`src/rtl/line_draw_scheduler_pkg.sv`:
```
// Shared definitions for the line-draw scheduler: default widths, FSM encoding, drawer handshake levels.
// Pure declarations; no logic.
// No flow control of its own.
package line_draw_scheduler_pkg;

    localparam int COORD_W = 10;
    localparam int COLOR_W = 12;

    typedef enum logic [1:0] {
        ST_IDLE  = 2'd0,
        ST_ISSUE = 2'd1,
        ST_DRAW  = 2'd2,
        ST_DONE  = 2'd3
    } sched_state_t;

    // drw_in_rtr level meaning the drawer is idle and can take a new line
    localparam logic DRW_IDLE = 1'b1;

endpackage

```
`src/rtl/line_draw_scheduler_rr_arbiter.sv`:
```
// Round-robin picker: first requester after last_grant (modulo NUM_REQ) wins.
// Latency: combinational.
// No backpressure; caller decides whether the grant is used.
module rr_arbiter
    import line_draw_scheduler_pkg::*;
#(
    parameter int NUM_REQ = 4,
    parameter int ID_W    = 2
) (
    input  logic [NUM_REQ-1:0] req,
    input  logic [ID_W-1:0]    last_grant,
    output logic [NUM_REQ-1:0] grant,
    output logic [ID_W-1:0]    grant_id,
    output logic               any
);

    logic [ID_W-1:0] idx;

    always_comb begin
        grant    = '0;
        grant_id = '0;
        any      = 1'b0;
        idx      = '0;
        for (int k = 1; k <= NUM_REQ; k++) begin
            idx = ID_W'((int'(last_grant) + k) % NUM_REQ);
            if (!any && req[idx]) begin
                grant[idx] = 1'b1;
                grant_id   = idx;
                any        = 1'b1;
            end
        end
    end

endmodule

```
`src/rtl/line_draw_scheduler.sv`:
```
// Shares one line drawer between NUM_REQ command sources; tags pixels with colour and source id.
// Latency: accept T, drawer launch T+1, pixels from T+3; next accept after DONE.
// Backpressure: px_rtr feeds drw_out_rtr directly, so a stalled pixel is held by the drawer.
module line_draw_scheduler
    import line_draw_scheduler_pkg::*;
#(
    parameter int NUM_REQ = 4,
    parameter int ID_W    = 2,
    parameter int COORD_W = line_draw_scheduler_pkg::COORD_W,
    parameter int COLOR_W = line_draw_scheduler_pkg::COLOR_W,
    parameter int PXCNT_W = 11
) (
    input  logic                       clk,
    input  logic                       rst_,
    input  logic [NUM_REQ-1:0]         req_rts,
    output logic [NUM_REQ-1:0]         req_rtr,
    input  logic [NUM_REQ*COORD_W-1:0] req_x1,
    input  logic [NUM_REQ*COORD_W-1:0] req_y1,
    input  logic [NUM_REQ*COORD_W-1:0] req_x2,
    input  logic [NUM_REQ*COORD_W-1:0] req_y2,
    input  logic [NUM_REQ*COLOR_W-1:0] req_color,
    output logic [COORD_W-1:0]         drw_x1,
    output logic [COORD_W-1:0]         drw_y1,
    output logic [COORD_W-1:0]         drw_x2,
    output logic [COORD_W-1:0]         drw_y2,
    output logic                       drw_in_rts,
    input  logic                       drw_in_rtr,
    input  logic                       drw_out_rts,
    output logic                       drw_out_rtr,
    input  logic [COORD_W-1:0]         drw_x,
    input  logic [COORD_W-1:0]         drw_y,
    output logic                       px_rts,
    input  logic                       px_rtr,
    output logic [COORD_W-1:0]         px_x,
    output logic [COORD_W-1:0]         px_y,
    output logic [COLOR_W-1:0]         px_color,
    output logic [ID_W-1:0]            px_src,
    output logic                       busy,
    output logic                       line_done,
    output logic [PXCNT_W-1:0]         line_pxcnt,
    output logic [15:0]                lines_total
);

    typedef struct packed {
        logic [COORD_W-1:0] x1;
        logic [COORD_W-1:0] y1;
        logic [COORD_W-1:0] x2;
        logic [COORD_W-1:0] y2;
        logic [COLOR_W-1:0] color;
    } cmd_t;

    sched_state_t       state_q;
    logic               run_q;
    logic [ID_W-1:0]    last_grant_q;
    logic [ID_W-1:0]    src_q;
    cmd_t               cmd_q;
    logic [PXCNT_W-1:0] pxcnt_q;
    logic [PXCNT_W-1:0] pxcnt_nxt;
    logic               line_done_q;
    logic [PXCNT_W-1:0] line_pxcnt_q;
    logic [15:0]        total_q;

    cmd_t               req_cmd [NUM_REQ];
    logic [NUM_REQ-1:0] arb_grant;
    logic [ID_W-1:0]    arb_id;
    logic               arb_any;
    logic               accept;
    logic               px_xfc;

    for (genvar g = 0; g < NUM_REQ; g++) begin : g_unpack
        assign req_cmd[g] = {req_x1[g*COORD_W +: COORD_W], req_y1[g*COORD_W +: COORD_W],
                             req_x2[g*COORD_W +: COORD_W], req_y2[g*COORD_W +: COORD_W],
                             req_color[g*COLOR_W +: COLOR_W]};
    end

    rr_arbiter #(.NUM_REQ(NUM_REQ), .ID_W(ID_W)) u_arb (
        .req        (req_rts),
        .last_grant (last_grant_q),
        .grant      (arb_grant),
        .grant_id   (arb_id),
        .any        (arb_any)
    );

    // run_q keeps req_rtr low through reset and the first cycle after release
    assign accept = (state_q == ST_IDLE) && run_q && arb_any;

    always_comb begin
        req_rtr     = '0;
        drw_in_rts  = 1'b0;
        px_rts      = 1'b0;
        drw_out_rtr = 1'b0;
        case (state_q)
            ST_IDLE:  req_rtr = accept ? arb_grant : '0;
            ST_ISSUE: drw_in_rts = 1'b1;
            ST_DRAW: begin
                px_rts      = drw_out_rts;
                drw_out_rtr = px_rtr;
            end
            default: ;
        endcase
    end

    assign px_xfc    = px_rts && px_rtr;
    assign pxcnt_nxt = (px_xfc && (pxcnt_q != '1)) ? pxcnt_q + 1'b1 : pxcnt_q;

    always_ff @(posedge clk or negedge rst_) begin
        if (!rst_) begin
            state_q      <= ST_IDLE;
            run_q        <= 1'b0;
            last_grant_q <= ID_W'(NUM_REQ - 1);
            src_q        <= '0;
            cmd_q        <= '0;
            pxcnt_q      <= '0;
            line_done_q  <= 1'b0;
            line_pxcnt_q <= '0;
            total_q      <= '0;
        end else begin
            run_q       <= 1'b1;
            line_done_q <= 1'b0;
            case (state_q)
                ST_IDLE: begin
                    if (accept) begin
                        cmd_q   <= req_cmd[arb_id];
                        src_q   <= arb_id;
                        pxcnt_q <= '0;
                        state_q <= ST_ISSUE;
                    end
                end
                ST_ISSUE: begin
                    if (drw_in_rtr == DRW_IDLE) state_q <= ST_DRAW;
                end
                ST_DRAW: begin
                    pxcnt_q <= pxcnt_nxt;
                    // status is loaded on entry to DONE so it is valid alongside line_done
                    if (drw_in_rtr == DRW_IDLE) begin
                        state_q      <= ST_DONE;
                        line_done_q  <= 1'b1;
                        line_pxcnt_q <= pxcnt_nxt;
                        total_q      <= total_q + 16'd1;
                    end
                end
                default: begin
                    last_grant_q <= src_q;
                    state_q      <= ST_IDLE;
                end
            endcase
        end
    end

    assign drw_x1      = cmd_q.x1;
    assign drw_y1      = cmd_q.y1;
    assign drw_x2      = cmd_q.x2;
    assign drw_y2      = cmd_q.y2;
    assign px_x        = drw_x;
    assign px_y        = drw_y;
    assign px_color    = cmd_q.color;
    assign px_src      = src_q;
    assign busy        = (state_q != ST_IDLE);
    assign line_done   = line_done_q;
    assign line_pxcnt  = line_pxcnt_q;
    assign lines_total = total_q;

endmodule

```
`config.mk`:
```
export PLATFORM = ihp-sg13g2
export DESIGN_NAME = line_draw_scheduler
export DESIGN_NICKNAME = d
export VERILOG_FILES = /design/src/rtl/line_draw_scheduler_pkg.sv /design/src/rtl/line_draw_scheduler_rr_arbiter.sv /design/src/rtl/line_draw_scheduler.sv
export SDC_FILE = /design/constraint.sdc
export NUM_CORES = 1
export LEC_CHECK = 0
export BUFFER_PORTS_ARGS = -buffer_cell sg13g2_buf_2
export CELL_PAD_IN_SITES_DETAIL_PLACEMENT = 0
export CELL_PAD_IN_SITES_GLOBAL_PLACEMENT = 1
export CORE_MARGIN = 20
export CORE_UTILIZATION = 25
export CTS_CLUSTER_SIZE = 6
export DETAILED_ROUTE_END_ITERATION = 8
export PLACE_DENSITY = 0.7
export SYNTH_ARGS = -nofsm -noshare
export SYNTH_HDL_FRONTEND = slang
export SYNTH_SLANG_ARGS = --single-unit
```
`constraint.sdc`:
```
create_clock -name clk -period 6.1 [get_ports clk]
set_input_delay 1.83 -clock clk [delete_from_list [all_inputs] [get_ports clk]]
set_output_delay 1.83 -clock clk [all_outputs]
set_load 0.05 [all_outputs]
```
# ---- Word-level counts from Yosys, hierarchy flattened
# Index checks and enable logic that the tools add are counted.
dict set report op_classes {
  n_addsub 6
  bitwise 4
  order_cmp 9
  eq_ne 6
  muxes 45
  n_reduce_logical 22
}
# cell n
set ops {}
lappend ops {{52-bit binary-select mux with 2-bit select} 1}
lappend ops {{52-bit two-way mux} 2}
lappend ops {{4-bit two-way mux} 6}
lappend ops {{11-bit two-way mux} 2}
lappend ops {{11-bit case mux with 2 select lines} 1}
lappend ops {{1-bit two-way mux} 17}
lappend ops {{16-bit by 1-bit adder with 16-bit output, second input constant} 1}
lappend ops {{2-bit two-way mux} 7}
lappend ops {{2-bit by 3-bit less-than comparator with 1-bit output, second input constant} 4}
lappend ops {{4-bit OR} 3}
lappend ops {{11-bit by 1-bit adder with 11-bit output, second input constant} 1}
lappend ops {{1-bit logical AND} 11}
lappend ops {{11-bit != test, second input constant} 1}
lappend ops {{1-bit binary-select mux with 2-bit select} 4}
lappend ops {{1-bit demux with 2-bit select} 4}
lappend ops {{2-bit by 1-bit >= comparator with 1-bit output, second input constant} 4}
lappend ops {{2-bit != test, second input constant} 3}
lappend ops {{2-bit case mux with 3 select lines} 1}
lappend ops {{2-bit AND reduction} 3}
lappend ops {{2-bit by 1-bit adder with 2-bit output, second input constant} 2}
lappend ops {{2-bit adder, second input constant} 2}
lappend ops {{2-bit nonzero test} 2}
lappend ops {{3-bit >= comparator, second input constant} 1}
lappend ops {{1-bit zero test} 3}
lappend ops {{6 further kinds} 6}
dict set report totals {
  out_inout_bits 110
  ff_bits 98
  wordCells 105
}

# ---- Logic depth before layout (Yosys ltp)
# Gate-level depths: netlist of the first run.
dict set report logic_depth {
  word_depth 17
  mapped_depth 10
  depth_no_buf 5
}

# ---- By module
# From an unflattened synthesis of the first run, not the netlist that was laid out.
dict set report hier_totals {
  hier_cells 447
  hier_area_um2 10171.5
}
# module instances cells_per_inst area_each_um2
set by_module_without_submodules {}
lappend by_module_without_submodules {line_draw_scheduler 1 413 9812.3}
lappend by_module_without_submodules {rr_arbiter 1 34 359.2}

# ---- Least setup slack after synthesis of the first run
# No wires, ideal clock.
dict set report synth_timing {
  path_kind {input -> output}
  from {input req_rts[2]}
  to {output req_rtr[0]}
  stages 6
  arrival_ns 3.014
  required_time_ns 4.270
  path_buffers 3
  slack_ns 1.256
  cell_sequence {buf_2 -> or4_1 -> nand3_1 -> buf_1 -> buf_1 -> nor4_1}
}
dict set report synth_between {
  elab_chain_cells 15
}
# item line_no
set synth_lines {}
lappend synth_lines {{start: declaration} line_draw_scheduler.sv:15} ;# input logic [NUM_REQ-1:0] req_rts,
lappend synth_lines {{1-bit binary-select mux with 2-bit select} line_draw_scheduler_rr_arbiter.sv:26} ;# if (!any && req[idx]) begin
lappend synth_lines {{1-bit two-way mux (implied by the code)} line_draw_scheduler_rr_arbiter.sv:26}
lappend synth_lines {{1-bit two-way mux} line_draw_scheduler_rr_arbiter.sv:26}
lappend synth_lines {{1-bit zero test} line_draw_scheduler_rr_arbiter.sv:26}
lappend synth_lines {{1-bit logical AND} line_draw_scheduler_rr_arbiter.sv:26}
lappend synth_lines {{1-bit two-way mux} line_draw_scheduler_rr_arbiter.sv:26}
lappend synth_lines {{1-bit zero test} line_draw_scheduler_rr_arbiter.sv:26}
lappend synth_lines {{1-bit logical AND} line_draw_scheduler_rr_arbiter.sv:26}
lappend synth_lines {{1-bit two-way mux} line_draw_scheduler_rr_arbiter.sv:26}
lappend synth_lines {{1-bit zero test} line_draw_scheduler_rr_arbiter.sv:26}
lappend synth_lines {{1-bit logical AND} line_draw_scheduler_rr_arbiter.sv:26}
lappend synth_lines {{1-bit two-way mux} line_draw_scheduler_rr_arbiter.sv:26}
lappend synth_lines {{1-bit logical AND} line_draw_scheduler.sv:85} ;# assign accept = (state_q == ST_IDLE) && run_q && arb_any;
lappend synth_lines {{4-bit two-way mux *} line_draw_scheduler.sv:93} ;# ST_IDLE: req_rtr = accept ? arb_grant : '0;
lappend synth_lines {{4-bit two-way mux *} line_draw_scheduler.sv:92} ;# case (state_q)
lappend synth_lines {{end: declaration} line_draw_scheduler.sv:16} ;# output logic [NUM_REQ-1:0] req_rtr,
# Every way passes the cells marked *; elsewhere a longest branch is shown, timed or not. The select of a mux whose other input is x is not followed.

# ---- Final worst setup path of the first run
# Same ends and word-level chain as after synthesis.

==> results.cfg, run 1 <==
[outcome]
outcome = complete, but fails checks
violated_checks = max-fanout violations

[clock_network]
cts.sink_count = 98
cts.htree.levels = 4
clkTransAtPathRegs_ps = 30
clk_path_buf_depth = 2
cts_tree = done
clock-root-buffer = buf_8
tritoncts_buffer_count = 17
cts_setup_buffers = 0
cts_hold_repair.buffers = 0
clock_latency_ps = 300
post_cts_resized = 0

[global_route]
initial_antenna_violation_count = 0
grt_first_pass_wirelength_um = 70080
grt_start_max_net_pins = 17
grt_pass1_vias = 9218
grt_overflow = 0
track_usage_pct = 7.962

[timing]
number_of_max_fanout_violations_in_the_final_report = 1
fin_skew_ps = 8.446
tightestPinTransition_ps = 511.7
final.setup.worst_slack_ps = 1468
setup_violations = 0
final.period_utilization_pct = 75.94
hold-worst-slack_ps = 280.1
timing_max_transition_violations_final = 0
final_hold_viol_count = 0
timing.final.crit_period_ps = 4632
rsz0062_at_grt = no
totalNegativeSetupSlack_ps = 0
timing.fmax_mhz = 215.9
max-slew-margin-rel_pct = 79.59

[power]
sw_frac_of_total_pct = 39.22
p_sw_mw = 1.286
worst_ir_drop_vdd_mv = 3.944
p_int_mw = 1.991
p_per_area_nw_per_um2 = 185.3
leakagePower_nw = 2446
seqPwrFrac_pct = 37.5
share_clk_of_total_power_pct = 19.1
power_frac_comb_pct = 43.4

[logic_synthesis]
yosysTopAreaCell = dfrbpq_1
synthesis.yosys.warnings = 1
netlist_area_um2 = 14150
synthDistinctLibCells = 33
synth_top_area_share_pct = 33.93
most_used_flip_flop_cell_after_synthesis = dfrbpq_1
flip_flop_and_latch_count_after_synthesis = 98
synthTopCellsByArea = dfrbpq_1, nand4_1, a221oi_1
post_synth.cell_area_avg_um2 = 13.96
synth.yosys.seq_area_share_pct = 33.93
synth.top_cells.by_count = nand4_1, a221oi_1, buf_1, dfrbpq_1, nand2_1
post_syn_nets = 1251
synthCells = 1014
synth_most_common_cell = nand4_1

[worst_setup_path]
critical_path.most_common_cell = buf_2
cp_cell_sequence = buf_2, or4_1, nand3_1, buf_1, nor4_1, buf_2
worst_path_dominant_cell_family = simple AND/OR/NAND/NOR gates
cp.arrival_ps = 2800
r2r_cells = 12
cp_max_fo = 7
worstPathRequired_ps = 4270
worst_path_bufs_invs = 3
r2r_setup_slack_ps = 3780
worst_path_cell_with_the_longest_stage_delay = nand3_1
end_kind = output port
rr_startpoint = last_grant_q[1]$_DFFE_PN1N_
timing.rr.end = px_color[2]$_DFFE_PN0P_
worst_path_largest_cell_delay_ps = 190
start_kind = input port
type_of_the_worst_setup_path = input port to output port

[worst_hold_path]
min-delay-start = line_pxcnt[1]$_DFFE_PN0P_
hold_path_depth = 2
hold_path.class = flop to flop
holdPathEnd = line_pxcnt[1]$_DFFE_PN0P_

[die]
chipHeight_um = 277.9
fp.dieArea_um2 = 77230
placement_rows = 62
io-pin-count = 347
effective_utilization_at_floorplan_pct = 25.41
nWellTaps = 0
floorplan.die.width_um = 277.9
fp.coreArea_um2 = 55680

[cells_and_area]
final_layout_size_suffix_gt1_share_pct = 24.00
finish.net_count = 1596
antennaDiodeCount = 0
area_growth_pct = 25.09
final_area_um2 = 17700

[routing]
postRouteAntennaNets = 0
remaining_drc_errors = 0
firstDrtPassIters = 4
drt-initial-drc-count = 559
routedWlPerCell_um = 34.75
route.final.wire_length_um = 47650
drt-metal2-wl_um = 23900
via_count = 9081
dr_wl_metal3_um = 22540
detail_route.vias_per_cell = 6.624
metal4WireLength_um = 1204

[flow_run]
max_cap_violations = 0

[placement]
globalplace.congestion = 0.5913
post_placement_cell_area_um2 = 16880
hpwl_um = 40130
dpl_worst_slack_ps = 1486
place.port_buffers = 306
==> metrics by stage <==
stage / total power [mW] / std cells / util (%)
floorplan: 2.222 / 1014 / -
global placement: 2.648 / 1340 / 30.31
detailed placement: 2.664 / 1340 / 30.31
CTS: 3.296 / 1371 / 31.79
global route: 3.462 / 1371 / 31.79
finish: 3.279 / 1371 / 31.79
==> kinds of logic after synthesis <==
group | share of synthesized area, %
buffers and inverters | 11.62
AO/OA/AOI/OAI | 22.14
multiplexers | 0.8976
other | 0.05129
flip-flops | 33.93
AND/OR/NAND/NOR | 29.31
XOR/XNOR | 2.052
==> per-layer routing <==
metal,vias to the layer above,global-route usage (%),share of wire [%]
Metal1,4547,-,-
Metal2,4314,19.06,50
Metal3,220,13.34,47
Metal4,0,0.01677,2.5
Metal5,-,0,0
==> cells in the final DEF, fill, tap and decap left out, types with 9 or more instances in the layout <==
master / n
a21oi_1: 14
nand2_1: 80
and3_1: 56
and2_1: 10
nor2b_1: 56
nor2_1: 16
nand3_1: 11
nand4_1: 159
xnor2_1: 18
buf_2: 306
a21o_1: 59
nor3_1: 9
inv_1: 80
buf_16: 16
a221oi_1: 105
buf_1: 170
o21ai_1: 76
dfrbpq_1: 98
==> flip-flops by register name, summed over array words and instances, names as in the netlist <==
register,flops
px_color,12
state_q,2
drw_y2,10
run_q,1
pxcnt_q,11
line_done,1
last_grant_q,2
lines_total,16
drw_y1,10
drw_x2,10
line_pxcnt,11
px_src,2
drw_x1,10
==> final cells by class <==
type / instances / area, µm²
inverter: 66 / 359.3
tie: 1 / 7.258
clock buffer: 17 / 749.3
timing repair buffer: 476 / 4010
multi-input combinational: 699 / 7699
fill: 3809 / 37980
clock inverter: 14 / 76.20
sequential: 98 / 4801
==> tightest hold or removal path, delay by kind of cell, from the launching register on <==
family,cells,cell delay [ps]
and+or+nand+nor,1,40
DFF,1,170
AOI/OAI and AO/OA,1,40
==> how the worst max path moves through the flow <==
| stage | from | end | slack [ps] | cells past startpoint |
|---|---|---|---|---|
| 2_1_floorplan | req_rts[2] | req_rtr[0] | 1260 | 6 |
| 3_3_place_gp | req_rts[2] | req_rtr[0] | 1500 | 6 |
| 3_5_place_dp | req_rts[2] | req_rtr[0] | 1490 | 6 |
| 4_1_cts | req_rts[2] | req_rtr[0] | 1480 | 6 |
| 5_1_grt | req_rts[2] | req_rtr[0] | 1420 | 6 |
| 6_report | req_rts[2] | req_rtr[0] | 1470 | 6 |
==> power by group through the flow <==
stage / Sequential [mW] / Combinational, mW / Clock, mW
5_1_grt: 1.25 / 1.55 / 0.666
4_1_cts: 1.23 / 1.43 / 0.638
3_3_place_gp: 1.24 / 1.41 / 0
2_1_floorplan: 1.50 / 0.720 / 0
6_report: 1.23 / 1.42 / 0.626
3_5_place_dp: 1.24 / 1.43 / 0
No activity file was read; power rests on OpenSTA's default activity.
==> inputs of run 2 (changes only) <==
--- a/config.mk
+++ b/config.mk
@@ -5,6 +5,7 @@
 export SDC_FILE = /design/constraint.sdc
 export NUM_CORES = 1
 export LEC_CHECK = 0
+export ABC_AREA = 1
 export BUFFER_PORTS_ARGS = -buffer_cell sg13g2_buf_2
 export CELL_PAD_IN_SITES_DETAIL_PLACEMENT = 0
 export CELL_PAD_IN_SITES_GLOBAL_PLACEMENT = 1
@@ -12,7 +13,7 @@
 export CORE_UTILIZATION = 25
 export CTS_CLUSTER_SIZE = 6
 export DETAILED_ROUTE_END_ITERATION = 8
-export PLACE_DENSITY = 0.7
+export PLACE_DENSITY = 0.74
 export SYNTH_ARGS = -nofsm -noshare
 export SYNTH_HDL_FRONTEND = slang
 export SYNTH_SLANG_ARGS = --single-unit
==> constraint.sdc (replaced) <==
create_clock -name clk -period 4.5 [get_ports clk]
set_input_delay 1.35 -clock clk [delete_from_list [all_inputs] [get_ports clk]]
set_output_delay 1.35 -clock clk [all_outputs]
set_load 0.05 [all_outputs]
==> run 2 against run 1 <==
The run still ends with max-fanout violations unresolved. Clock power grew 33%. Global-route usage down 0.96 points. Register-to-register slack worse by 1700 ps. First-iteration DRC count shrank 56%. Worst hold slack better by 1.9 ps. Via count fell by 29%. Critical path depth grew 5. Power is 52% higher. Clock-buffer cell count is the same. Combinational power grew 74%. Non-clock buffer count shrank 87. Routed wire length is 28% lower. Largest cell class unchanged. Largest power group unchanged.
==> results.cfg, run 2 <==
[outcome]
violated_checks = max-fanout violations
outcome = complete, but fails checks

[power]
p_per_area_nw_per_um2 = 337.0
post-layout-total-power_mw = 5.000
leakagePower_nw = 1904
worst_ir_drop_vdd_mv = 4.388

[routing]
firstDrtPassIters = 4
route.final.wire_length_um = 34310
detail_route.vias_per_cell = 5.366
postRouteAntennaNets = 0
drt-initial-drc-count = 245
remaining_drc_errors = 0
via_count = 6461
routedWlPerCell_um = 28.49

[clock_network]
cts.sink_count = 98
cts_setup_buffers = 0
clock_latency_ps = 300
clock-root-buffer = buf_8
cts.htree.levels = 4
post_cts_resized = 0
clk_path_buf_depth = 2
tritoncts_buffer_count = 17
cts_hold_repair.buffers = 0
cts_tree = done
clkTransAtPathRegs_ps = 30

[timing]
final.setup.worst_slack_ps = 735.4
number_of_max_fanout_violations_in_the_final_report = 1
rsz0062_at_grt = no
final.period_utilization_pct = 83.66
timing_max_transition_violations_final = 0
fin_skew_ps = 7.306
timing.final.crit_period_ps = 3765
max-slew-margin-rel_pct = 86.63
totalNegativeSetupSlack_ps = 0
tightestPinTransition_ps = 335.4
final_hold_viol_count = 0
setup_violations = 0
hold-worst-slack_ps = 282.0
timing.fmax_mhz = 265.6

[logic_synthesis]
post_synth.cell_area_avg_um2 = 13.27
synth.yosys.seq_area_share_pct = 42.48
flip_flop_and_latch_count_after_synthesis = 98
most_used_flip_flop_cell_after_synthesis = dfrbpq_1
yosys.area_share.simple_pct = 42.11
synth_comb_area_leader = simple AND/OR/NAND/NOR gates
synth_top_area_share_pct = 42.48
portion_of_netlist_area_occupied_by_mux_cells_pct = 0.3211
synth_most_common_cell = nand2b_1
post_syn_nets = 1089
synth_compound_gate_area_share_pct = 5.249
yosysTopAreaCell = dfrbpq_1
synth.top_cells.by_count = nand2b_1, nand2_1, nand3_1, dfrbpq_1, nor2_1
netlist_area_um2 = 11300
synthTopCellsByArea = dfrbpq_1, nand2b_1, nand3_1
synthCells = 852
synth_xor_area_share_pct = 1.670
synthDistinctLibCells = 27
synthesis.yosys.warnings = 1

[global_route]
grt_start_max_net_pins = 17
initial_antenna_violation_count = 0
grt_first_pass_wirelength_um = 50910
grt_pass1_vias = 7015
grt_overflow = 0
track_usage_pct = 7.002

[cells_and_area]
multi_input_area_um2 = 5577
layout_common_cells = buf_2, nand2b_1, nand2_1
final_layout_size_suffix_gt1_share_pct = 28.16
area_growth_pct = 31.27
number_of_flip_flops_under_the_largest_register_name = 16
final-instance-count-excl-fill = 1204
layout.cells.most_common = buf_2
layout.filler_cells = 2981
ff_latch_area_um2 = 4801
antennaDiodeCount = 0
finish.net_count = 1429

[die]
nWellTaps = 0
io-pin-count = 347
chipHeight_um = 252.6
floorplan.die.width_um = 252.6
fp.dieArea_um2 = 63820
placement_rows = 55
fp.coreArea_um2 = 44110
effective_utilization_at_floorplan_pct = 25.62

[placement]
dpl_worst_slack_ps = 713.7
placedCellCount = 1173
hpwl_um = 28910
globalplace.congestion = 0.6238
place.port_buffers = 306

[worst_setup_path]
start_kind = input port
type_of_the_worst_setup_path = input port to output port
cp_max_fo = 7
end_kind = output port
cp.arrival_ps = 2410
worstPathRequired_ps = 3150

[worst_hold_path]
hold_path.class = flop to flop

[flow_run]
max_cap_violations = 0
==> run 2: changes by cell type in the layout (fill, tap and decap cells not counted), moves of 74 or more <==
cell,delta
nand4_1,-157
nand2_1,+74
nand3_1,+135
buf_1,-87
nand2b_1,+161
a221oi_1,-105
==> run 2: worst max-delay path, stage by stage <==
cell      delay [ps]
buf_2             50
inv_1             40
nand2_1           50
nand2b_1          80
nand2_1           90
inv_1             40
a21oi_1           90
nor2b_1          230
inv_2            130
a21oi_1          100
buf_2            160
==> run 2: per-layer routing <==
| layer | track usage [%] | wire [µm] | up-vias |
|---|---|---|---|
| Metal4 | 0.03381 | 251 | 2 |
| Metal2 | 15.39 | 16960 | 2918 |
| Metal5 | 0 | 6 | - |
| Metal1 | - | - | 3491 |
| Metal3 | 12.79 | 17080 | 50 |
==> run 2: logic make-up (layout without fill, tap and decap cells) <==
group	Yosys count	after routing
buf+inv	110	462
flops	98	98
other cells	1	1
mux	2	2
xor+xnor	13	13
simple gates	564	564
compound gates	64	64
==> run 2: layout make-up <==
class,count,area share (%)
inverters,42,1.663
tie cells,1,0.04892
clock inverters,14,0.5136
flip-flops and latches,98,32.36
multi-input cells,643,37.59
clock buffers,17,5.051
repair buffers,389,22.77
==> run 2: through the flow <==
| step | utilization [%] | cell area, µm² |
|---|---|---|
| 3_3_place_gp | 31.76 | 14010 |
| 5_1_grt | 33.64 | 14840 |
| 6_report | 33.64 | 14840 |
| 4_1_cts | 33.64 | 14840 |
| 2_1_floorplan | - | 11300 |
| 3_5_place_dp | 31.76 | 14010 |
==> run 2: power by group <==
part	internal (mW)	switching [mW]
combinational	0.773	1.69
clock	0.542	0.290
sequential	1.60	0.102
total	2.91	2.09
==> run 2: final timing paths <==
| kind | startpoint | end | slack (ps) | cells after the start |
|---|---|---|---|---|
| worst min register to register | lines_total[15]$_DFFE_PN0P_ | lines_total[15]$_DFFE_PN0P_ | 280 | 1 |
| worst max register to register | last_grant_q[1]$_DFFE_PN1N_ | px_color[8]$_DFFE_PN0P_ | 2090 | 17 |
| max in group asynchronous | rst_ | drw_x1[1]$_DFFE_PN0P_ | 2430 | 4 |
| worst max-delay path | req_rts[3] | req_rtr[2] | 740 | 11 |
| worst min-delay path | lines_total[15]$_DFFE_PN0P_ | lines_total[15]$_DFFE_PN0P_ | 280 | 1 |
| min in group asynchronous | rst_ | lines_total[15]$_DFFE_PN0P_ | 1280 | 1 |
